This run uses the ASAP7 PDK with modified .lib files. The gates' delay, capacitance and power values were changed, so the results differ from those of the original ASAP7. The other PDK files (.lef, .gds, wire RC) are unchanged.

==> config.mk <==
export PLATFORM = asap7
export DESIGN_NAME = varint_byte_streamer
export DESIGN_NICKNAME = d
export VERILOG_FILES = /design/src/rtl/varint_pkg.sv /design/src/rtl/varint_len.sv /design/src/rtl/varint_byte_streamer.sv
export SDC_FILE = /design/constraint.sdc
export NUM_CORES = 1
export LEC_CHECK = 0
export BUFFER_PORTS_ARGS = -buffer_cell BUFx4_ASAP7_75t_R
export CORE_MARGIN = 1.5
export CORE_UTILIZATION = 35
export CORNER = TC
export CTS_BUF_LIST = BUFx8_ASAP7_75t_R
export CTS_CLUSTER_DIAMETER = 15
export CTS_CLUSTER_SIZE = 40
export DETAILED_ROUTE_END_ITERATION = 10
export HOLD_SLACK_MARGIN = 8.0
export MAX_ROUTING_LAYER = M5
export SYNTH_ARGS = -nofsm -noshare
export SYNTH_HDL_FRONTEND = slang
export SYNTH_SLANG_ARGS = --single-unit
export TC_NLDM_LIB_FILES = /design/modified/asap7sc7p5t_AO_RVT_TT_nldm_211120.lib /design/modified/asap7sc7p5t_INVBUF_RVT_TT_nldm_220122.lib /design/modified/asap7sc7p5t_OA_RVT_TT_nldm_211120.lib /design/modified/asap7sc7p5t_SIMPLE_RVT_TT_nldm_211120.lib /design/modified/asap7sc7p5t_SEQ_RVT_TT_nldm_220123.lib
export TNS_END_PERCENT = 50
==> constraint.sdc <==
# times in ps, capacitances in fF
create_clock -name clk -period 440 [get_ports clk]
set_input_delay 66 -clock clk [delete_from_list [all_inputs] [get_ports clk]]
set_output_delay 66 -clock clk [all_outputs]
set_load 1 [all_outputs]
==> src/rtl/varint_pkg.sv <==
// Shared types and constants for the varint byte path (serializer side and,
// later, the deserializer).
package varint_pkg;

  localparam int BYTE             = 8;
  localparam int VARINT_MAX_BYTES = 10;
  localparam int VARINT_IDX_W     = 4;

  typedef enum logic [0:0] {
    ST_IDLE   = 1'b0,
    ST_STREAM = 1'b1
  } varint_state_e;

  typedef logic [VARINT_MAX_BYTES-1:0][BYTE-1:0] varint_bytes_t;

endpackage

==> src/rtl/varint_len.sv <==
// Encoded-length finder for a 10-byte varint: index of the first byte with a
// clear continuation bit, plus one. Purely combinational.
module varint_len
  import varint_pkg::*;
(
  input  logic [VARINT_MAX_BYTES*BYTE-1:0] word,
  output logic [VARINT_IDX_W-1:0]          len,
  output logic                             unterm
);

  // Scan from the top byte down so the lowest terminating byte wins.
  always_comb begin
    len    = 4'd10;
    unterm = 1'b1;
    for (int k = VARINT_MAX_BYTES - 1; k >= 0; k--) begin
      if (word[BYTE*k + 7] == 1'b0) begin
        len    = 4'(k + 1);
        unterm = 1'b0;
      end else begin
        len    = len;
        unterm = unterm;
      end
    end
  end

endmodule

==> src/rtl/varint_byte_streamer.sv <==
// Streams one encoded varint (up to 10 bytes) out as bytes, least-significant
// group first, with valid/ready on both sides and no bubble between varints.
module varint_byte_streamer #(
  parameter int MAX_BYTES = 10,
  parameter int BYTE      = 8
) (
  input  logic                      clk,
  input  logic                      rst_n,
  input  logic                      in_valid,
  output logic                      in_ready,
  input  logic [MAX_BYTES*BYTE-1:0] in_data,
  output logic                      out_valid,
  input  logic                      out_ready,
  output logic [BYTE-1:0]           out_byte,
  output logic                      out_last,
  output logic                      err_unterm
);
  import varint_pkg::*;

  varint_state_e                state_q, state_d;
  varint_bytes_t                hold_q, hold_d;
  logic [VARINT_IDX_W-1:0]      idx_q, idx_d;
  logic [VARINT_IDX_W-1:0]      len_q, len_d;
  logic                         unterm_q, unterm_d;

  logic [VARINT_IDX_W-1:0]      len_s;
  logic                         unterm_s;
  logic                         in_hs_s;
  logic                         out_hs_s;

  varint_len u_len (
    .word   (in_data),
    .len    (len_s),
    .unterm (unterm_s)
  );

  // Outputs are decoded purely from registered state and the holding register.
  assign out_valid  = (state_q == ST_STREAM);
  assign out_byte   = hold_q[idx_q];
  assign out_last   = out_valid && (idx_q == (len_q - 4'd1));
  assign err_unterm = out_valid && unterm_q;

  // Accepting on the last-byte handshake is what removes the inter-varint bubble.
  assign in_ready = (state_q == ST_IDLE) || (out_valid && out_ready && out_last);
  assign in_hs_s  = in_valid && in_ready;
  assign out_hs_s = out_valid && out_ready;

  // Next-state, index and holding-register update.
  always_comb begin
    state_d  = state_q;
    hold_d   = hold_q;
    idx_d    = idx_q;
    len_d    = len_q;
    unterm_d = unterm_q;
    case (state_q)
      ST_IDLE: begin
        if (in_hs_s) begin
          state_d  = ST_STREAM;
          hold_d   = in_data;
          idx_d    = 4'd0;
          len_d    = len_s;
          unterm_d = unterm_s;
        end else begin
          state_d  = ST_IDLE;
        end
      end
      ST_STREAM: begin
        if (out_hs_s && out_last) begin
          if (in_hs_s) begin
            state_d  = ST_STREAM;
            hold_d   = in_data;
            idx_d    = 4'd0;
            len_d    = len_s;
            unterm_d = unterm_s;
          end else begin
            state_d  = ST_IDLE;
          end
        end else if (out_hs_s) begin
          idx_d = idx_q + 4'd1;
        end else begin
          idx_d = idx_q;
        end
      end
      default: begin
        state_d = ST_IDLE;
      end
    endcase
  end

  // State registers; reset drops any partially streamed varint.
  always_ff @(posedge clk or negedge rst_n) begin
    if (!rst_n) begin
      state_q  <= ST_IDLE;
      hold_q   <= {VARINT_MAX_BYTES{8'h00}};
      idx_q    <= 4'd0;
      len_q    <= 4'd0;
      unterm_q <= 1'b0;
    end else begin
      state_q  <= state_d;
      hold_q   <= hold_d;
      idx_q    <= idx_d;
      len_q    <= len_d;
      unterm_q <= unterm_d;
    end
  end

endmodule
==> asap7_excerpts/config.mk <==
# Some lines of asap7/config.mk
# The design's config.mk overrides what is set with ?=.
export DONT_USE_CELLS          = *x1p*_ASAP7* *xp*_ASAP7*
export DONT_USE_CELLS          += SDF* ICG*
export MIN_ROUTING_LAYER       ?= M2
export MIN_CLK_ROUTING_LAYER   ?= M4
export MAX_ROUTING_LAYER       ?= M7
==> asap7_excerpts/tech.lef <==
# Some lines of asap7/lef/asap7_tech_1x_201209.lef
LAYER M1
  TYPE ROUTING ;
  DIRECTION VERTICAL ;
  PITCH 0.036 ;
  WIDTH 0.018 ;
END M1
LAYER M2
  TYPE ROUTING ;
  DIRECTION HORIZONTAL ;
  WIDTH 0.018 ;
  PITCH 0.045 0.036 ;
END M2
LAYER M3
  TYPE ROUTING ;
  DIRECTION VERTICAL ;
  PITCH 0.036 ;
  WIDTH 0.018 ;
END M3
LAYER M4
  TYPE ROUTING ;
  DIRECTION HORIZONTAL ;
  PITCH 0.048 ;
  WIDTH 0.024 ;
END M4
LAYER M5
  TYPE ROUTING ;
  DIRECTION VERTICAL ;
  PITCH 0.048 ;
  WIDTH 0.024 ;
END M5
LAYER M6
  TYPE ROUTING ;
  DIRECTION HORIZONTAL ;
  PITCH 0.064 ;
  WIDTH 0.032 ;
END M6
LAYER M7
  TYPE ROUTING ;
  DIRECTION VERTICAL ;
  PITCH 0.064 ;
  WIDTH 0.032 ;
  TYPE ROUTING ;
  DIRECTION VERTICAL ;
END M7
# Some lines of asap7/lef/asap7sc7p5t_28_R_1x_220121a.lef
SITE asap7sc7p5t
  CLASS CORE ;
  SIZE 0.054 BY 0.270 ;
END asap7sc7p5t
==> asap7_excerpts/setRC.tcl <==
# Some lines of asap7/setRC.tcl
# kohm/um and fF/um, for estimates until the routed wires are extracted.
set_layer_rc -layer M2 -resistance 4.62311E-02 -capacitance 1.84542E-01
set_layer_rc -layer M3 -resistance 3.63251E-02 -capacitance 1.53955E-01
set_layer_rc -layer M4 -resistance 2.03083E-02 -capacitance 1.89434E-01
set_layer_rc -layer M5 -resistance 1.93005E-02 -capacitance 1.71593E-01
set_layer_rc -layer M6 -resistance 1.18619E-02 -capacitance 1.76146E-01
set_layer_rc -layer M7 -resistance 1.25311E-02 -capacitance 1.47030E-01
set_wire_rc -signal -resistance 3.23151E-02 -capacitance 1.73323E-01
set_wire_rc -clock -resistance 5.13971E-02 -capacitance 1.44549E-01
==> asap7_excerpts/modified/cells.lib <==
/* modified .lib (not the original values) */
/* An excerpt, not the whole library; the values are the modified ones that the flow read. It holds,
   for a selection of cell families, the type with the most total area after synthesis (run 1). Some
   cells of the worst setup path after synthesis (run 1) are included. Some of that path's arcs have
   their delay table, with only the index points near the path's slews and loads. Where several
   tables fit an arc's edges, the slowest sets its delay; tables that set no delay on this path are
   left out. The other tables are samples, cut to their first index points. Units and nominal
   conditions, the same in each file, are given once. Everything else is left out. */
/* /design/modified/asap7sc7p5t_AO_RVT_TT_nldm_211120.lib (modified) */
library (asap7sc7p5t_AO_RVT_TT_nldm_211120) {
  delay_model : table_lookup;
  capacitive_load_unit (1,ff);
  leakage_power_unit : "1pW";
  time_unit : "1ps";
  voltage_unit : "1V";
  nom_voltage : 0.7;
  lu_table_template (delay_template_7x7_x1) {
    variable_1 : input_net_transition;
    variable_2 : total_output_net_capacitance;
  }
  cell (AO32x1_ASAP7_75t_R) {
    area : 0.11664;
    leakage_power () {
      value : 170.096;
    }
    pin (Y) {
      direction : output;
      function : "(A1 * A2 * A3) + (B1 * B2)";
      timing () {
        related_pin : "A1";
        timing_sense : positive_unate;
        timing_type : combinational;
        cell_rise (delay_template_7x7_x1) {
          index_1 ("5, 10, 20");
          index_2 ("0.72, 1.44, 2.88");
          values ( \
            "17.6554, 20.5836, 25.714", \
            "18.6872, 21.6582, 26.7868", \
            "21.1351, 24.0982, 29.2264" \
          );
        }
      }
    }
    pin (A1) {
      direction : input;
      capacitance : 0.542591;
      rise_capacitance : 0.538392;
      fall_capacitance : 0.542591;
    }
    pin (A2) {
      direction : input;
      capacitance : 0.450222;
      rise_capacitance : 0.450222;
      fall_capacitance : 0.446237;
    }
    pin (A3) {
      direction : input;
      capacitance : 0.502553;
      rise_capacitance : 0.502553;
      fall_capacitance : 0.497935;
    }
    pin (B1) {
      direction : input;
      capacitance : 0.478495;
      rise_capacitance : 0.478495;
      fall_capacitance : 0.47848;
    }
    pin (B2) {
      direction : input;
      capacitance : 0.433224;
      rise_capacitance : 0.433224;
      fall_capacitance : 0.427112;
    }
  }
}
/* /design/modified/asap7sc7p5t_INVBUF_RVT_TT_nldm_220122.lib (modified) */
library (asap7sc7p5t_INVBUF_RVT_TT_nldm_211120) {
  lu_table_template (delay_template_7x7_x1) {
    variable_1 : input_net_transition;
    variable_2 : total_output_net_capacitance;
  }
  cell (BUFx2_ASAP7_75t_R) {
    area : 0.0729;
    leakage_power () {
      value : 290.587;
    }
    pin (Y) {
      direction : output;
      function : "A";
    }
    pin (A) {
      direction : input;
      capacitance : 0.390024;
      rise_capacitance : 0.390024;
      fall_capacitance : 0.389988;
    }
  }
  cell (BUFx3_ASAP7_75t_R) {
    area : 0.08748;
    pin (Y) {
      direction : output;
      function : "A";
      timing () {
        related_pin : "A";
        timing_sense : positive_unate;
        timing_type : combinational;
        cell_fall (delay_template_7x7_x1) {
          index_1 ("5, 10, 20");
          index_2 ("2.88, 5.76, 11.52");
          values ( \
            "21.3194, 25.5667, 33.0812", \
            "23.24, 27.4857, 35.0257", \
            "27.3871, 31.6093, 38.958" \
          );
        }
      }
    }
    pin (A) {
      direction : input;
      capacitance : 0.459601;
      rise_capacitance : 0.459601;
      fall_capacitance : 0.459583;
    }
  }
  cell (INVx1_ASAP7_75t_R) {
    area : 0.04374;
    leakage_power () {
      value : 105.387;
    }
    pin (Y) {
      direction : output;
      function : "!A";
      timing () {
        related_pin : "A";
        timing_sense : negative_unate;
        timing_type : combinational;
        cell_rise (delay_template_7x7_x1) {
          index_1 ("5, 10");
          index_2 ("0.72, 1.44");
          values ( \
            "6.97622, 9.93966", \
            "8.78635, 11.7321" \
          );
        }
      }
    }
    pin (A) {
      direction : input;
      capacitance : 0.471145;
      rise_capacitance : 0.471145;
      fall_capacitance : 0.470932;
    }
  }
}
/* /design/modified/asap7sc7p5t_OA_RVT_TT_nldm_211120.lib (modified) */
library (asap7sc7p5t_OA_RVT_TT_nldm_211120) {
  lu_table_template (delay_template_7x7_x1) {
    variable_1 : input_net_transition;
    variable_2 : total_output_net_capacitance;
  }
  power_lut_template (power_template_7x7_x1) {
    variable_1 : input_transition_time;
    variable_2 : total_output_net_capacitance;
  }
  cell (OA21x2_ASAP7_75t_R) {
    area : 0.10206;
    leakage_power () {
      value : 408.991;
    }
    pin (Y) {
      direction : output;
      function : "(A1 * B) + (A2 * B)";
      timing () {
        related_pin : "B";
        timing_sense : positive_unate;
        timing_type : combinational;
        when : "(A1 * !A2)";
        cell_rise (delay_template_7x7_x1) {
          index_1 ("20, 40");
          index_2 ("1.44, 2.88, 5.76");
          values ( \
            "20.6906, 23.7, 28.9328", \
            "24.0221, 27.0681, 32.3467" \
          );
        }
      }
      internal_power () {
        related_pin : "B";
        when : "(!A1 * A2)";
        rise_power (power_template_7x7_x1) {
          index_1 ("5, 10, 20");
          index_2 ("1.44, 2.88");
          values ( \
            "0.202526, 0.212313", \
            "0.198208, 0.2077", \
            "0.193329, 0.197723" \
          );
        }
      }
    }
    pin (A1) {
      direction : input;
      capacitance : 0.604606;
      rise_capacitance : 0.596388;
      fall_capacitance : 0.604606;
    }
    pin (A2) {
      direction : input;
      capacitance : 0.637531;
      rise_capacitance : 0.636477;
      fall_capacitance : 0.637531;
    }
    pin (B) {
      direction : input;
      capacitance : 0.624193;
      rise_capacitance : 0.624193;
      fall_capacitance : 0.615971;
    }
  }
}
/* /design/modified/asap7sc7p5t_SIMPLE_RVT_TT_nldm_211120.lib (modified) */
library (asap7sc7p5t_SIMPLE_RVT_TT_nldm_211120) {
  lu_table_template (delay_template_7x7_x1) {
    variable_1 : input_net_transition;
    variable_2 : total_output_net_capacitance;
  }
  power_lut_template (power_template_7x7_x1) {
    variable_1 : input_transition_time;
    variable_2 : total_output_net_capacitance;
  }
  cell (AND3x1_ASAP7_75t_R) {
    area : 0.08748;
    pin (Y) {
      direction : output;
      function : "(A * B * C)";
      timing () {
        related_pin : "C";
        timing_sense : positive_unate;
        timing_type : combinational;
        cell_fall (delay_template_7x7_x1) {
          index_1 ("10, 20");
          index_2 ("0.72, 1.44");
          values ( \
            "24.2249, 28.0468", \
            "29.0988, 32.9095" \
          );
        }
      }
    }
    pin (A) {
      direction : input;
      capacitance : 0.483599;
      rise_capacitance : 0.483064;
      fall_capacitance : 0.483599;
    }
    pin (B) {
      direction : input;
      capacitance : 0.453472;
      rise_capacitance : 0.453472;
      fall_capacitance : 0.443703;
    }
    pin (C) {
      direction : input;
      capacitance : 0.452878;
      rise_capacitance : 0.452878;
      fall_capacitance : 0.442207;
    }
  }
  cell (AND4x1_ASAP7_75t_R) {
    area : 0.10206;
    leakage_power () {
      value : 103.183;
    }
    pin (Y) {
      direction : output;
      function : "(A * B * C * D)";
    }
    pin (A) {
      direction : input;
      capacitance : 0.487588;
      rise_capacitance : 0.48664;
      fall_capacitance : 0.487588;
    }
    pin (B) {
      direction : input;
      capacitance : 0.453067;
      rise_capacitance : 0.453067;
      fall_capacitance : 0.443759;
    }
    pin (C) {
      direction : input;
      capacitance : 0.450429;
      rise_capacitance : 0.450429;
      fall_capacitance : 0.439594;
    }
    pin (D) {
      direction : input;
      capacitance : 0.465579;
      rise_capacitance : 0.465579;
      fall_capacitance : 0.454938;
    }
  }
  cell (MAJx2_ASAP7_75t_R) {
    area : 0.13122;
    leakage_power () {
      value : 296.928;
    }
    pin (Y) {
      direction : output;
      function : "(A * B) + (A * C) + (B * C)";
      timing () {
        related_pin : "A";
        timing_sense : positive_unate;
        timing_type : combinational;
        cell_rise (delay_template_7x7_x1) {
          index_1 ("5, 10, 20");
          index_2 ("1.44, 2.88, 5.76");
          values ( \
            "20.7162, 24.3922, 30.6338", \
            "22.1264, 25.7951, 32.0364", \
            "25.2186, 28.873, 35.1135" \
          );
        }
      }
    }
    pin (A) {
      direction : input;
      capacitance : 0.543832;
      rise_capacitance : 0.543501;
      fall_capacitance : 0.543832;
    }
    pin (B) {
      direction : input;
      capacitance : 1.02622;
      rise_capacitance : 1.01808;
      fall_capacitance : 1.02622;
    }
    pin (C) {
      direction : input;
      capacitance : 0.872699;
      rise_capacitance : 0.872699;
      fall_capacitance : 0.871942;
    }
  }
  cell (NAND2x1_ASAP7_75t_R) {
    area : 0.08748;
    leakage_power () {
      value : 96.7096;
    }
    pin (Y) {
      direction : output;
      function : "(!A) + (!B)";
      timing () {
        related_pin : "B";
        timing_sense : negative_unate;
        timing_type : combinational;
        cell_rise (delay_template_7x7_x1) {
          index_1 ("10, 20, 40");
          index_2 ("0.72, 1.44, 2.88");
          values ( \
            "13.8203, 17.9093, 25.8975", \
            "18.0994, 22.8207, 30.806", \
            "24.1752, 30.6167, 40.6452" \
          );
        }
      }
      internal_power () {
        related_pin : "B";
        rise_power (power_template_7x7_x1) {
          index_1 ("5, 10, 20");
          index_2 ("0.72, 1.44");
          values ( \
            "0.35095, 0.36491", \
            "0.337143, 0.348081", \
            "0.323485, 0.331807" \
          );
        }
      }
    }
    pin (A) {
      direction : input;
      capacitance : 1.0595;
      rise_capacitance : 1.0595;
      fall_capacitance : 1.02075;
    }
    pin (B) {
      direction : input;
      capacitance : 1.05965;
      rise_capacitance : 1.05806;
      fall_capacitance : 1.05965;
    }
  }
  cell (NOR2x1_ASAP7_75t_R) {
    area : 0.08748;
    leakage_power () {
      value : 124.735;
    }
    pin (Y) {
      direction : output;
      function : "(!A * !B)";
      timing () {
        related_pin : "A";
        timing_sense : negative_unate;
        timing_type : combinational;
        cell_rise (delay_template_7x7_x1) {
          index_1 ("5, 10, 20");
          index_2 ("0.72, 1.44");
          values ( \
            "14.2441, 18.55", \
            "16.5517, 20.8917", \
            "20.2157, 25.0449" \
          );
        }
      }
    }
    pin (A) {
      direction : input;
      capacitance : 0.981333;
      rise_capacitance : 0.944468;
      fall_capacitance : 0.981333;
    }
    pin (B) {
      direction : input;
      capacitance : 0.996836;
      rise_capacitance : 0.996836;
      fall_capacitance : 0.994416;
    }
  }
  cell (OR3x1_ASAP7_75t_R) {
    area : 0.08748;
    leakage_power () {
      value : 219.306;
    }
    pin (Y) {
      direction : output;
      function : "(A) + (B) + (C)";
    }
    pin (A) {
      direction : input;
      capacitance : 0.431802;
      rise_capacitance : 0.431802;
      fall_capacitance : 0.430271;
    }
    pin (B) {
      direction : input;
      capacitance : 0.403735;
      rise_capacitance : 0.395472;
      fall_capacitance : 0.403735;
    }
    pin (C) {
      direction : input;
      capacitance : 0.403944;
      rise_capacitance : 0.39491;
      fall_capacitance : 0.403944;
    }
  }
  cell (OR4x1_ASAP7_75t_R) {
    area : 0.10206;
    pin (Y) {
      direction : output;
      function : "(A) + (B) + (C) + (D)";
      timing () {
        related_pin : "D";
        timing_sense : positive_unate;
        timing_type : combinational;
        cell_fall (delay_template_7x7_x1) {
          index_1 ("5, 10, 20");
          index_2 ("0.72, 1.44, 2.88");
          values ( \
            "41.4416, 46.0416, 53.4984", \
            "42.5836, 47.1694, 54.625", \
            "44.6904, 49.2998, 56.7546" \
          );
        }
      }
    }
    pin (A) {
      direction : input;
      capacitance : 0.435208;
      rise_capacitance : 0.435208;
      fall_capacitance : 0.432524;
    }
    pin (B) {
      direction : input;
      capacitance : 0.402854;
      rise_capacitance : 0.394984;
      fall_capacitance : 0.402854;
    }
    pin (C) {
      direction : input;
      capacitance : 0.399877;
      rise_capacitance : 0.392031;
      fall_capacitance : 0.399877;
    }
    pin (D) {
      direction : input;
      capacitance : 0.414079;
      rise_capacitance : 0.404998;
      fall_capacitance : 0.414079;
    }
  }
  cell (TIEHIx1_ASAP7_75t_R) {
    area : 0.04374;
    leakage_power () {
      value : 1.08727;
    }
    pin (H) {
      direction : output;
      function : "1";
    }
  }
  cell (XNOR2x1_ASAP7_75t_R) {
    area : 0.17496;
    leakage_power () {
      value : 304.376;
    }
    pin (Y) {
      direction : output;
      function : "(A * B) + (!A * !B)";
      timing () {
        related_pin : "A";
        timing_sense : positive_unate;
        timing_type : combinational;
        when : "B";
        cell_rise (delay_template_7x7_x1) {
          index_1 ("5, 10");
          index_2 ("0.72, 1.44, 2.88");
          values ( \
            "22.1099, 24.6024, 28.5796", \
            "23.7566, 26.1394, 30.208" \
          );
        }
      }
    }
    pin (A) {
      direction : input;
      capacitance : 1.09408;
      rise_capacitance : 1.07018;
      fall_capacitance : 1.09408;
    }
    pin (B) {
      direction : input;
      capacitance : 1.09177;
      rise_capacitance : 1.08392;
      fall_capacitance : 1.09177;
    }
  }
}
/* /design/modified/asap7sc7p5t_SEQ_RVT_TT_nldm_220123.lib (modified) */
library (asap7sc7p5t_SEQ_RVT_TT_nldm_220123) {
  lu_table_template (delay_template_7x7) {
    variable_1 : input_net_transition;
    variable_2 : total_output_net_capacitance;
  }
  power_lut_template (passive_power_template_7x1) {
    variable_1 : input_transition_time;
  }
  cell (DFFASRHQNx1_ASAP7_75t_R) {
    area : 0.37908;
    leakage_power () {
      value : 363.579;
    }
    pin (QN) {
      direction : output;
      function : "IQN";
      timing () {
        related_pin : "CLK";
        timing_sense : non_unate;
        timing_type : rising_edge;
        cell_fall (delay_template_7x7) {
          index_1 ("5, 10");
          index_2 ("1.44, 2.88, 5.76");
          values ( \
            "74.9916, 86.7088, 104.032", \
            "77.2167, 88.9396, 106.263" \
          );
        }
      }
    }
    pin (CLK) {
      direction : input;
      capacitance : 0.472157;
      rise_capacitance : 0.472157;
      fall_capacitance : 0.470318;
      internal_power () {
        when : "(!D * !RESETN * !SETN * !QN)";
        rise_power (passive_power_template_7x1) {
          index_1 ("5, 10, 20");
          values ( \
            "0.395181, 0.39088, 0.383657" \
          );
        }
      }
    }
    pin (D) {
      direction : input;
      capacitance : 0.572913;
      rise_capacitance : 0.572913;
      fall_capacitance : 0.56993;
    }
    pin (RESETN) {
      direction : input;
      capacitance : 0.754586;
      rise_capacitance : 0.754586;
      fall_capacitance : 0.75207;
    }
    pin (SETN) {
      direction : input;
      capacitance : 1.10104;
      rise_capacitance : 1.09878;
      fall_capacitance : 1.10104;
    }
    ff (IQN,IQNN) {
      clear : "!SETN";
      clocked_on : "CLK";
      next_state : "!D";
      preset : "!RESETN";
    }
  }
}
(results with the modified .lib)
== Cells and area after synthesis (run 1), for the excerpt's cell types ==
Cells by type
  DFFASRHQNx1: number 90, total area 34.117 um^2
  NAND2x1: number 121, total area 10.585 um^2
  OA21x2: number 84, total area 8.573 um^2
  OR3x1: number 24, total area 2.100 um^2
  INVx1: number 47, total area 2.056 um^2
  BUFx2: number 26, total area 1.895 um^2
  BUFx3: number 11, total area 0.962 um^2
  AO32x1: number 8, total area 0.933 um^2
  OR4x1: number 4, total area 0.408 um^2
  NOR2x1: number 4, total area 0.350 um^2
  AND4x1: number 3, total area 0.306 um^2
  AND3x1: number 3, total area 0.262 um^2
  XNOR2x1: number 1, total area 0.175 um^2
  MAJx2: number 1, total area 0.131 um^2
  TIEHIx1: number 1, total area 0.044 um^2
  types not in the excerpt (14): number 80, total area 9.346 um^2
  total: number 508, total area 72.244 um^2

== Worst setup path after synthesis (run 1), arc by arc ==
OpenSTA, ideal clock, no wires.
Launch
  path type: register to register
  launch clock arrival: 0.0 ps
Arcs
  DFFASRHQNx1: timing arc CLK -> QN, transitions rise -> fall, input slew 0.0 ps, fanout 3, load 2.92 fF, arc delay 84.7 ps
  AND2x4: timing arc B -> Y, transitions fall -> fall, input slew 49.6 ps, fanout 4, load 3.56 fF, arc delay 46.5 ps
  AND3x1: timing arc C -> Y, transitions fall -> fall, input slew 17.3 ps, fanout 2, load 0.84 fF, arc delay 28.4 ps
  OR4x1: timing arc D -> Y, transitions fall -> fall, input slew 14.3 ps, fanout 1, load 1.16 fF, arc delay 46.3 ps
  OA31x2: timing arc A3 -> Y, transitions fall -> fall, input slew 19.5 ps, fanout 1, load 0.46 fF, arc delay 20.7 ps
  BUFx3: timing arc A -> Y, transitions fall -> fall, input slew 8.2 ps, fanout 9, load 4.55 fF, arc delay 25.0 ps
  BUFx6f: timing arc A -> Y, transitions fall -> fall, input slew 16.8 ps, fanout 10, load 4.98 fF, arc delay 24.6 ps
  BUFx6f: timing arc A -> Y, transitions fall -> fall, input slew 11.8 ps, fanout 10, load 7.71 fF, arc delay 24.7 ps
  NAND2x1: timing arc B -> Y, transitions fall -> rise, input slew 15.2 ps, fanout 1, load 0.62 fF, arc delay 15.5 ps
  OA21x2: timing arc B -> Y, transitions rise -> rise, input slew 26.3 ps, fanout 1, load 0.57 fF, arc delay 19.9 ps
End of the path
  arrival: 336.3 ps
  data required time: 416.0 ps
  setup slack: 79.7 ps

(results with the modified .lib)
==> flow_metrics.env, run 1 <==
export IMPL_place_hpwl_mm=1.23
export IMPL_n_fill_cell=1039
export IMPL_top_level_ports=96
export IMPL_synth_area_per_cell_um2=0.142
export IMPL_ys_seq_area_share_pct=47.2
export IMPL_critical_path_class="reg -> out"
export IMPL_area_delta_synth_final_pct=25.6
export IMPL_h_tree_levels=3
export IMPL_wirelength_mm=1.63
export IMPL_finalCriticalPeriod_ps=423
export IMPL_required_ps=374
export IMPL_finalSetupViolations=0
export IMPL_floorplan_initialDensity_pct=36.0
export IMPL_layout_worst_path_cycle_share_pct=96.2
export IMPL_post_cts_hold_buffer_count=0
export IMPL_grt_first_pass_wirelength_mm=2.53
export IMPL_finClkSkew_ps=3.94
export IMPL_finish_utilization_pct=45.2
export IMPL_setup_worst_path_start_class="flop"
export IMPL_gr_usage_all_layers_pct=8.55
export IMPL_cell_area_power_density_nw_per_um2=19200
export IMPL_routed_via_count=5131
export IMPL_layout_drive_gt1_share_pct=39.6
export IMPL_cts_root_buffer="BUFx8_ASAP7_75t_R"
export IMPL_antenna_diodes=0
export IMPL_drc=0
export IMPL_avgViaCountPerCell=6.45
export IMPL_synth_cell_area_um2=72.2
export IMPL_die_h_um=17.4
export IMPL_drt_m2_wl_um=707
export IMPL_ff_latch_area_um2=34.1
export IMPL_synth_warning_count=1
export IMPL_rrSetupSlack_ps=39
export IMPL_instances_no_fill=796
export IMPL_cts_inserted_buffers=9
export IMPL_drv_cap=0
export IMPL_m3_wirelength_um=715
export IMPL_post_synth_main_area_contributors="DFFASRHQNx1_ASAP7_75t_R 47%, NAND2x1_ASAP7_75t_R 15%, OA21x2_ASAP7_75t_R 12%"
export IMPL_setup_repair_after_global_routing_missed_its_margin="no"
export IMPL_critPathCaptureType="output pin"
export IMPL_timing_hold_worst_class="in -> async"
export IMPL_grt_pass1_vias=4836
export IMPL_static_leakage_power_uw=0.118
export IMPL_synth_seq_cells=90
export IMPL_routabilityCongestion=0.588
export IMPL_port_buffers=95
export IMPL_multiInputGateArea_um2=32.7
export IMPL_dieArea_um2=302
export IMPL_grt_overflow_total=0
export IMPL_count_of_nets_left_with_antenna_violations_after_detail_routing=0
export IMPL_outcome="finished clean"
export IMPL_synth_cell_types=29
export IMPL_drt_wirelength_per_cell_um=2.05
export IMPL_fmax_ghz=2.36
export IMPL_path_clk_slew_ps=20
export IMPL_clock_path_buffers=2
export IMPL_worst_ir_drop_vdd_uv=4140
export IMPL_clk_latency_ps=61
export IMPL_post_layout_total_power_uw=1740
export IMPL_worst_path_max_fanout=19
export IMPL_dr_pass1_iters=4
export IMPL_timing_max_transition_violations_final=0
export IMPL_setup_total_negative_slack_ps=0
export IMPL_slew_headroom_pct=35.3
export IMPL_timing_worst_slew_pin_value_ps=207
export IMPL_wl_m4_um=126
export IMPL_postSynthCellCount=508
export IMPL_critPathArrivalTime_ps=357
export IMPL_maximum_number_of_pins_on_one_net_before_global_route_repair=67
export IMPL_r2r_worst_path_cells=7
export IMPL_detailedRoute_firstIterationViolations=107
export IMPL_cts_sinks=90
export IMPL_nNetsFinal=771
export IMPL_dpl_instance_area_um2=87.6
export IMPL_synth_top_area_cell="DFFASRHQNx1_ASAP7_75t_R"
export IMPL_timing_hold_violations_final=0
export IMPL_core_area_um2=201
export IMPL_tritoncts="done"
export IMPL_dp_cells=773
export IMPL_die_width_um=17.4
export IMPL_placementRows=52
export IMPL_post_synth_top_area_fraction_pct=47.2
export IMPL_finish_instance_area_um2=90.7
repair_timing:
item                                    in CTS  in global routing
cloned                                       0                  1
endpoints found under the setup margin       8                  9
setup buffers                                1                  5
resized for setup                            1                  6
registers in the layout (all words and copies together), names as in the netlist:
signal,cells
hold_q,80
idx_q,4
len_q,4
out_valid,1
unterm_q,1
final timing paths:
path	startpoint	to
hold reg to reg	hold_q[63]	hold_q[63]
min in group clk	in_data[76]	hold_q[76]
max in group asynchronous	rst_n	hold_q[61]
setup reg to reg	len_q[1]	hold_q[40]
hold / removal	rst_n	hold_q[4]
setup / recovery	idx_q[0]	out_byte[1]
kinds of logic after synthesis:
group                      count (synthesis)  synth area share, %
and+or+nand+nor                          175                 22.0
buffers and inverters                     87                 7.41
AOI/OAI and AO/OA                        152                 22.6
xor gates and xnor gates                   2                0.464
adders and majority gates                  1                0.182
DFF                                       90                 47.2
other                                      1               0.0605
power breakdown:
part / switching [uW] / internal (uW) / leakage [uW]
sequential: 84.4 / 584 / 0.0220
combinational: 341 / 554 / 0.0902
clock: 88.8 / 90.5 / 0.00616
through the flow:
step	hold WS, ps	setup slack, ps
after global placement	76.6	54.2
after CTS	25.6	0.248
after floorplan	38.7	79.7
after global routing	22.9	3.42
final	24.2	16.8
after detailed placement	77.0	52.9
routing by layer:
metal / GRT usage [%] / vias to the layer above / share of wire [%]
M1: - / 1959 / -
M2: 16.3 / 2856 / 43
M3: 11.4 / 259 / 44
M4: 2.02 / 57 / 7.7
M5: 2.77 / 0 / 5.0
M6: - / 0 / 0
M7: - / - / 0
worst max-delay path: stages (launching register included):
cell and delay, ps:
DFFASRHQNx1_ASAP7_75t_R 86, BUFx6f_ASAP7_75t_R 33, BUFx12f_ASAP7_75t_R 28, NAND2x1_ASAP7_75t_R 16, OA211x2_ASAP7_75t_R 33, OR3x1_ASAP7_75t_R 38, AO32x1_ASAP7_75t_R 28, BUFx4_ASAP7_75t_R 30
layout by cell type, fill, tap and decap left out, drive strengths merged:
cell and n:
AND2 2, AND3 3, AND4 3, AO21 9, AO32 8, AOI21 3, BUF 128, DFFASRHQN 90
INV 54, MAJ 1, NAND2 121, NAND3 1, NOR2 4, NOR3 2, OA21 84, OA211 36
OA31 1, OAI21 11, OR2 9, OR3 25, OR4 4, OR5 1, TIEHI 90, XNOR2 2
synth_stat cells:
library cell             instances
AND2x4_ASAP7_75t_R               2
NOR3x2_ASAP7_75t_R               1
BUFx6f_ASAP7_75t_R               3
BUFx3_ASAP7_75t_R               11
OR3x2_ASAP7_75t_R                1
OA31x2_ASAP7_75t_R               1
OAI21x1_ASAP7_75t_R             11
AND4x1_ASAP7_75t_R               3
AOI21x1_ASAP7_75t_R              3
AO21x1_ASAP7_75t_R               9
INVx1_ASAP7_75t_R               47
OR5x1_ASAP7_75t_R                1
OR2x2_ASAP7_75t_R                9
OA21x2_ASAP7_75t_R              84
OR4x1_ASAP7_75t_R                4
NAND3x1_ASAP7_75t_R              1
OR3x1_ASAP7_75t_R               24
NOR2x1_ASAP7_75t_R               4
XNOR2x1_ASAP7_75t_R              1
TIEHIx1_ASAP7_75t_R              1
XNOR2x2_ASAP7_75t_R              1
NOR3x1_ASAP7_75t_R               1
NAND2x1_ASAP7_75t_R            121
MAJx2_ASAP7_75t_R                1
AO32x1_ASAP7_75t_R               8
DFFASRHQNx1_ASAP7_75t_R         90
BUFx2_ASAP7_75t_R               26
AND3x1_ASAP7_75t_R               3
OA211x2_ASAP7_75t_R             36
area by class of cell:
| class | count | area share (%) |
|---|---|---|
| tie cells | 90 | 4.34 |
| clock buffers | 9 | 1.74 |
| clock inverters | 7 | 0.707 |
| repair buffers | 119 | 13.9 |
| flip-flops and latches | 90 | 37.6 |
| inverters | 47 | 2.31 |
| multi-input cells | 330 | 36.1 |
| well taps | 104 | 3.34 |
(Power assumes the default switching activity.)
==> inputs of run 2 (changes only) <==
--- a/config.mk
+++ b/config.mk
@@ -5,6 +5,7 @@
 export SDC_FILE = /design/constraint.sdc
 export NUM_CORES = 1
 export LEC_CHECK = 0
+export ABC_AREA = 1
 export BUFFER_PORTS_ARGS = -buffer_cell BUFx4_ASAP7_75t_R
 export CORE_MARGIN = 1.5
 export CORE_UTILIZATION = 35
(results with the modified .lib)
==> run 2 against run 1 <==
Via count up 16%. Count of clock-buffer cells in the layout unchanged. Sequential share of layout area fell by 3.9 points. Critical path type unchanged. Largest cell class is now multi-input combinational cells. Highest routed layer unchanged.
==> flow_metrics.env, run 2 <==
export IMPL_dr_pass1_iters=3
export IMPL_switching_share_pct=35.0
export IMPL_setup_total_negative_slack_ps=0
export IMPL_grt_pass1_vias=5410
export IMPL_post_cts_hold_buffer_count=0
export IMPL_timing_max_transition_violations_final=0
export IMPL_detailedRoute_firstIterationViolations=73
export IMPL_routed_via_count=5933
export IMPL_synth_warning_count=1
export IMPL_top_level_ports=96
export IMPL_drt_wirelength_per_cell_um=2.00
export IMPL_fmax_ghz=2.34
export IMPL_wirelength_mm=1.90
export IMPL_internal_power_uw=1160
export IMPL_tritoncts="done"
export IMPL_worst_ir_drop_vdd_uv=5010
export IMPL_finish_utilization_pct=43.5
export IMPL_gr_usage_all_layers_pct=8.83
export IMPL_port_buffers=95
export IMPL_ys_flop_type="DFFASRHQNx1_ASAP7_75t_R"
export IMPL_floorplan_initialDensity_pct=35.9
export IMPL_path_clk_slew_ps=21
export IMPL_switching_power_uw=622
export IMPL_placementRows=56
export IMPL_finClkSkew_ps=2.97
export IMPL_die_width_um=18.4
export IMPL_slew_headroom_pct=26.2
export IMPL_postSynthCellCount=652
export IMPL_layout_drive_gt1_share_pct=22.1
export IMPL_setup_repair_after_global_routing_missed_its_margin="no"
export IMPL_count_of_nets_left_with_antenna_violations_after_detail_routing=0
export IMPL_cts_sinks=90
export IMPL_grt_overflow_total=0
export IMPL_cp_startpoint="idx_q[0]"
export IMPL_required_ps=374
export IMPL_worstReg2RegStart="len_q[0]"
export IMPL_biggestRegsByFlops="hold_q: 80 flops, idx_q: 4 flops, len_q: 4 flops"
export IMPL_finalSetupViolations=0
export IMPL_cell_area_power_density_nw_per_um2=17600
export IMPL_routabilityCongestion=0.585
export IMPL_power_share_combinational_pct=55.6
export IMPL_cts_root_buffer="BUFx8_ASAP7_75t_R"
export IMPL_nNetsFinal=922
export IMPL_synth_cell_area_um2=83.5
export IMPL_clock_path_buffers=2
export IMPL_synth_area_per_cell_um2=0.128
export IMPL_synth_top_area_cell="DFFASRHQNx1_ASAP7_75t_R"
export IMPL_grt_first_pass_wirelength_mm=2.95
export IMPL_synth_cell_types=27
export IMPL_post_layout_total_power_uw=1780
export IMPL_drv_cap=0
export IMPL_synth_top_cells_by_count="177 x INVx1_ASAP7_75t_R, 177 x OAI21x1_ASAP7_75t_R, 90 x DFFASRHQNx1_ASAP7_75t_R, 48 x AO21x1_ASAP7_75t_R, 28 x NAND2x1_ASAP7_75t_R"
export IMPL_core_area_um2=233
export IMPL_post_synth_main_area_contributors="DFFASRHQNx1_ASAP7_75t_R 41%, OAI21x1_ASAP7_75t_R 25%, INVx1_ASAP7_75t_R 9.3%"
export IMPL_rrSetupSlack_ps=47
export IMPL_outcome="finished clean"
export IMPL_layout_worst_path_cycle_share_pct=96.9
export IMPL_avgViaCountPerCell=6.23
export IMPL_post_synth_top_area_fraction_pct=40.9
export IMPL_static_leakage_power_uw=0.127
export IMPL_mostFrequentLayoutCells="177 x OAI21x1_ASAP7_75t_R, 176 x INVx1_ASAP7_75t_R, 96 x BUFx4_ASAP7_75t_R"
export IMPL_regMostFlops="hold_q"
export IMPL_critPathCaptureType="output pin"
export IMPL_dp_cells=927
export IMPL_maximum_number_of_pins_on_one_net_before_global_route_repair=70
export IMPL_die_h_um=18.4
export IMPL_worst_path_max_fanout=19
export IMPL_dieArea_um2=340
export IMPL_finalCriticalPeriod_ps=427
export IMPL_h_tree_levels=3
export IMPL_ys_seq_area_share_pct=40.9
export IMPL_instances_no_fill=953
export IMPL_synth_seq_cells=90
export IMPL_critical_path_class="reg -> out"
export IMPL_area_delta_synth_final_pct=21.3
export IMPL_timing_hold_worst_class="in -> async"
export IMPL_cts_inserted_buffers=9
export IMPL_power_share_clock_pct=9.3
export IMPL_timing_hold_violations_final=0
export IMPL_setup_worst_path_start_class="flop"
export IMPL_async_reset_ff_share_pct=100
export IMPL_most_common_library_cell_in_the_layout_ignoring_fill_and_taps="OAI21x1_ASAP7_75t_R"
export IMPL_drc=0
export IMPL_timing_worst_slew_pin_value_ps=236
export IMPL_place_hpwl_mm=1.40
export IMPL_clk_latency_ps=60
export IMPL_power_share_sequential_pct=35.1
export IMPL_largest_register_ffs=80
export IMPL_critPathArrivalTime_ps=361
export IMPL_antenna_diodes=0
## run 2: cells by family (layout without fill, tap and decap cells)
family,Yosys count,count (layout),synth area share [%]
AND/OR/NAND/NOR,55,55,5.87
other,1,90,0.0524
AO/OA/AOI/OAI,278,278,36.9
flip-flops,90,90,40.9
buffers and inverters,224,324,15.6
XOR/XNOR,4,4,0.786
## run 2: final timing paths
kind / to / cells after the start
min in group clk: hold_q[36] / 3
max in group asynchronous: hold_q[57] / 2
setup / recovery: out_byte[1] / 8
hold / removal: hold_q[0] / 1
setup reg to reg: hold_q[6] / 9
hold reg to reg: hold_q[70] / 3
## run 2: power groups by stage
stage | Combinational [uW] | Sequential (uW) | Clock (uW)
final | 989 | 624 | 166
after global placement | 951 | 636 | 0
after floorplan | 828 | 618 | 0
after global routing | 1030 | 631 | 177
after CTS | 965 | 625 | 168
after detailed placement | 955 | 636 | 0
## run 2: area by class of cell
| cell class | count | area (um2) |
|---|---|---|
| fillers | 1265 | 131 |
| repair buffers | 130 | 13.6 |
| multi-input cells | 337 | 36.4 |
| inverters | 180 | 7.98 |
| well taps | 112 | 3.27 |
| clock inverters | 5 | 0.350 |
| tie cells | 90 | 3.94 |
| flip-flops and latches | 90 | 34.1 |
| clock buffers | 9 | 1.57 |
## run 2: metrics by stage
step           hold slack (ps)  worst slack, ps  cell area (um2)
3_5_place_dp              74.8             45.2             97.9
2_1_floorplan             38.7             79.7             87.4
4_1_cts                   24.4             2.19              100
6_report                  24.8             13.5              101
3_3_place_gp              73.9             49.9             97.9
5_1_grt                   21.5             1.80              101
## run 2: worst max-delay path: stages, from the launching register on
cell and delay, ps:
DFFASRHQNx1_ASAP7_75t_R 85, BUFx10_ASAP7_75t_R 43, NAND2x1_ASAP7_75t_R 25, BUFx3_ASAP7_75t_R 32
OA21x2_ASAP7_75t_R 21, OA21x2_ASAP7_75t_R 19, NAND2x1_ASAP7_75t_R 14, AO32x1_ASAP7_75t_R 27
BUFx4_ASAP7_75t_R 31
## run 2: metal layers
layer,routed length [um],vias up,track usage (%)
M5,63,0,2.20
M7,0,-,-
M6,0,0,-
M1,-,2328,-
M2,831,3236,17.5
M4,139,56,1.47
M3,868,313,12.2
## run 2: timing repair
| item | 4_1_cts | 5_1_grt |
|---|---|---|
| resized for setup | 2 | 4 |
| setup endpoints to repair | 3 | 8 |
| cloned | 0 | 1 |
| setup buffers | 2 | 9 |
| endpoints found under the hold margin | 0 | 0 |
==> inputs of run 3 (changes only) <==
--- a/config.mk
+++ b/config.mk
@@ -8,7 +8,7 @@
 export ABC_AREA = 1
 export BUFFER_PORTS_ARGS = -buffer_cell BUFx4_ASAP7_75t_R
 export CORE_MARGIN = 1.5
-export CORE_UTILIZATION = 35
+export CORE_UTILIZATION = 25
 export CORNER = TC
 export CTS_BUF_LIST = BUFx8_ASAP7_75t_R
 export CTS_CLUSTER_DIAMETER = 15
(results with the modified .lib)
==> run 3 against run 2 <==
Sequential cell count did not move. Clock skew grew 0.76 ps. Maximum frequency is 0.13% higher.
==> flow_metrics.env, run 3 (synthesis gave the netlist of run 2 again) <==
export IMPL_outcome="finished clean"
export IMPL_timing_hold_worst_class="in -> reg"
export IMPL_grt_util_m4_pct=2.03
export IMPL_avgViaCountPerCell=6.25
export IMPL_hold_ws_ps=21.5
export IMPL_timing_max_transition_violations_final=0
export IMPL_wirelength_mm=2.04
export IMPL_m2_demand_to_capacity_share_in_global_routing_pct=13.0
export IMPL_mostFrequentLayoutCells="177 x OAI21x1_ASAP7_75t_R, 173 x INVx1_ASAP7_75t_R, 96 x BUFx4_ASAP7_75t_R"
export IMPL_floorplan_initialDensity_pct=25.3
export IMPL_n_fill_cell=1561
export IMPL_h_tree_levels=3
export IMPL_grt_first_pass_wirelength_mm=3.12
export IMPL_routed_via_count=6064
export IMPL_cts_sinks=90
export IMPL_path_clk_slew_ps=24
export IMPL_nNetsFinal=915
export IMPL_grt_util_m3_pct=10.2
export IMPL_cp_cell_instances="BUFx4f > XOR2x1 > NAND2x1 > AOI21x1 > OAI21x1 > AOI21x1 > AOI21x1 > INVx2 > BUFx4"
export IMPL_dieArea_um2=453
export IMPL_dr_pass1_iters=4
export IMPL_place_hpwl_mm=1.56
export IMPL_cts_root_buffer="BUFx8_ASAP7_75t_R"
export IMPL_critical_path_max_stage_delay_ps=86
export IMPL_top_level_ports=96
export IMPL_biggestRegsByFlops="hold_q: 80 flops, idx_q: 4 flops, len_q: 4 flops"
export IMPL_top_cell_by_count_worst_path="AOI21x1_ASAP7_75t_R"
export IMPL_largest_register_ffs=80
export IMPL_drt_m2_wl_um=840
export IMPL_clock_path_buffers=2
export IMPL_regMostFlops="hold_q"
export IMPL_die_h_um=21.3
export IMPL_drt_wirelength_per_cell_um=2.11
export IMPL_cell_area_power_density_nw_per_um2=17400
export IMPL_gr_max_usage_layer="M2"
export IMPL_timing_worst_slew_pin_value_ps=265
export IMPL_drv_cap=0
export IMPL_finalCriticalPeriod_ps=426
export IMPL_layout_worst_path_cycle_share_pct=96.8
export IMPL_drc=0
export IMPL_detailedRoute_firstIterationViolations=154
export IMPL_m3_wirelength_um=957
export IMPL_critPathCaptureType="output pin"
export IMPL_tritoncts="done"
export IMPL_worst_ir_drop_vdd_uv=5370
export IMPL_area_delta_synth_final_pct=23.0
export IMPL_finalSetupViolations=0
export IMPL_finClkSkew_ps=3.73
export IMPL_worst_path_max_fanout=9
export IMPL_worst_path_max_delay_cell="DFFASRHQNx1_ASAP7_75t_R"
export IMPL_gr_usage_all_layers_pct=7.13
export IMPL_place_worst_setup_slack_ps=45.9
export IMPL_slew_headroom_pct=17.1
export IMPL_maximum_number_of_pins_on_one_net_before_global_route_repair=82
export IMPL_die_width_um=21.3
export IMPL_antenna_diodes=0
export IMPL_critPathArrivalTime_ps=360
export IMPL_grt_overflow_total=0
export IMPL_most_common_library_cell_in_the_layout_ignoring_fill_and_taps="OAI21x1_ASAP7_75t_R"
export IMPL_critical_path_class="reg -> out"
export IMPL_timing_hold_violations_final=0
export IMPL_required_ps=374
export IMPL_core_area_um2=330
export IMPL_final_critical_path_setup_slack_ps=14.0
export IMPL_wl_m4_um=165
export IMPL_setup_worst_path_start_class="flop"
export IMPL_fmax_ghz=2.35
export IMPL_placementRows=67
export IMPL_count_of_nets_left_with_antenna_violations_after_detail_routing=0
export IMPL_clk_latency_ps=62
export IMPL_cts_inserted_buffers=9
export IMPL_finish_utilization_pct=31.1
export IMPL_port_buffers=95
export IMPL_grt_pass1_vias=5596
export IMPL_routabilityCongestion=0.601
export IMPL_post_layout_total_power_uw=1790
export IMPL_layout_drive_gt1_share_pct=21.9
export IMPL_static_leakage_power_uw=0.127
## run 3: layer usage
layer / part of all wire (%) / vias to the layer above
M1: - / 2316
M2: 41 / 3407
M3: 47 / 285
M4: 8.1 / 56
M5: 3.9 / 0
M6: 0 / 0
M7: 0 / -
## run 3: final timing paths
kind,startpoint,end,slack (ps),depth (start not counted)
min,in_data[45],hold_q[45],22,3
min reg2reg,hold_q[70],hold_q[70],74,3
min in group asynchronous,rst_n,hold_q[65],25,2
max in group asynchronous,rst_n,hold_q[7],283,3
max,idx_q[1],in_ready,14,9
max reg2reg,idx_q[1],hold_q[6],54,10
## run 3: what timing repair did
item                                    CTS  global route
pin swaps                                 1             0
endpoints found under the setup margin    9             9
setup buffers                             1             3
hold buffers                              0             1
cloned                                    1             0
hold endpoints to repair                  0             5
gates resized for setup                   4             4
## run 3: report_power, final
group / internal, uW / switching (uW)
combinational: 495 / 483
clock: 93.6 / 95.7
sequential: 562 / 59.6
## run 3: layout make-up
type                       instances  area, um2  share of cell area [%]
multi-input combinational        337       36.4                    35.4
tap                              134       3.91                    3.80
inverter                         180       8.00                    7.79
timing repair buffer             123       13.0                    12.7
clock buffer                       9       1.57                    1.53
clock inverter                     7       1.79                    1.75
sequential                        90       34.1                    33.2
tie                               90       3.94                    3.83
## run 3: worst max-delay path, delay by kind of cell, from the launching register on
| family | cells | cell delay (ps) |
|---|---|---|
| AND/OR/NAND/NOR | 1 | 21 |
| buffers and inverters | 3 | 85 |
| flip-flops | 1 | 86 |
| XOR/XNOR | 1 | 34 |
| AO/OA/AOI/OAI | 4 | 68 |
## run 3: metrics by stage
| step | std cells | setup TNS [ps] | area (um2) |
|---|---|---|---|
| after global placement | 948 | 0 | 98.6 |
| after floorplan | 741 | 0 | 87.4 |
| after CTS | 966 | -6.07 | 102 |
| after global routing | 970 | -0.701 | 103 |
| final | 970 | 0 | 103 |
| after detailed placement | 948 | 0 | 98.6 |
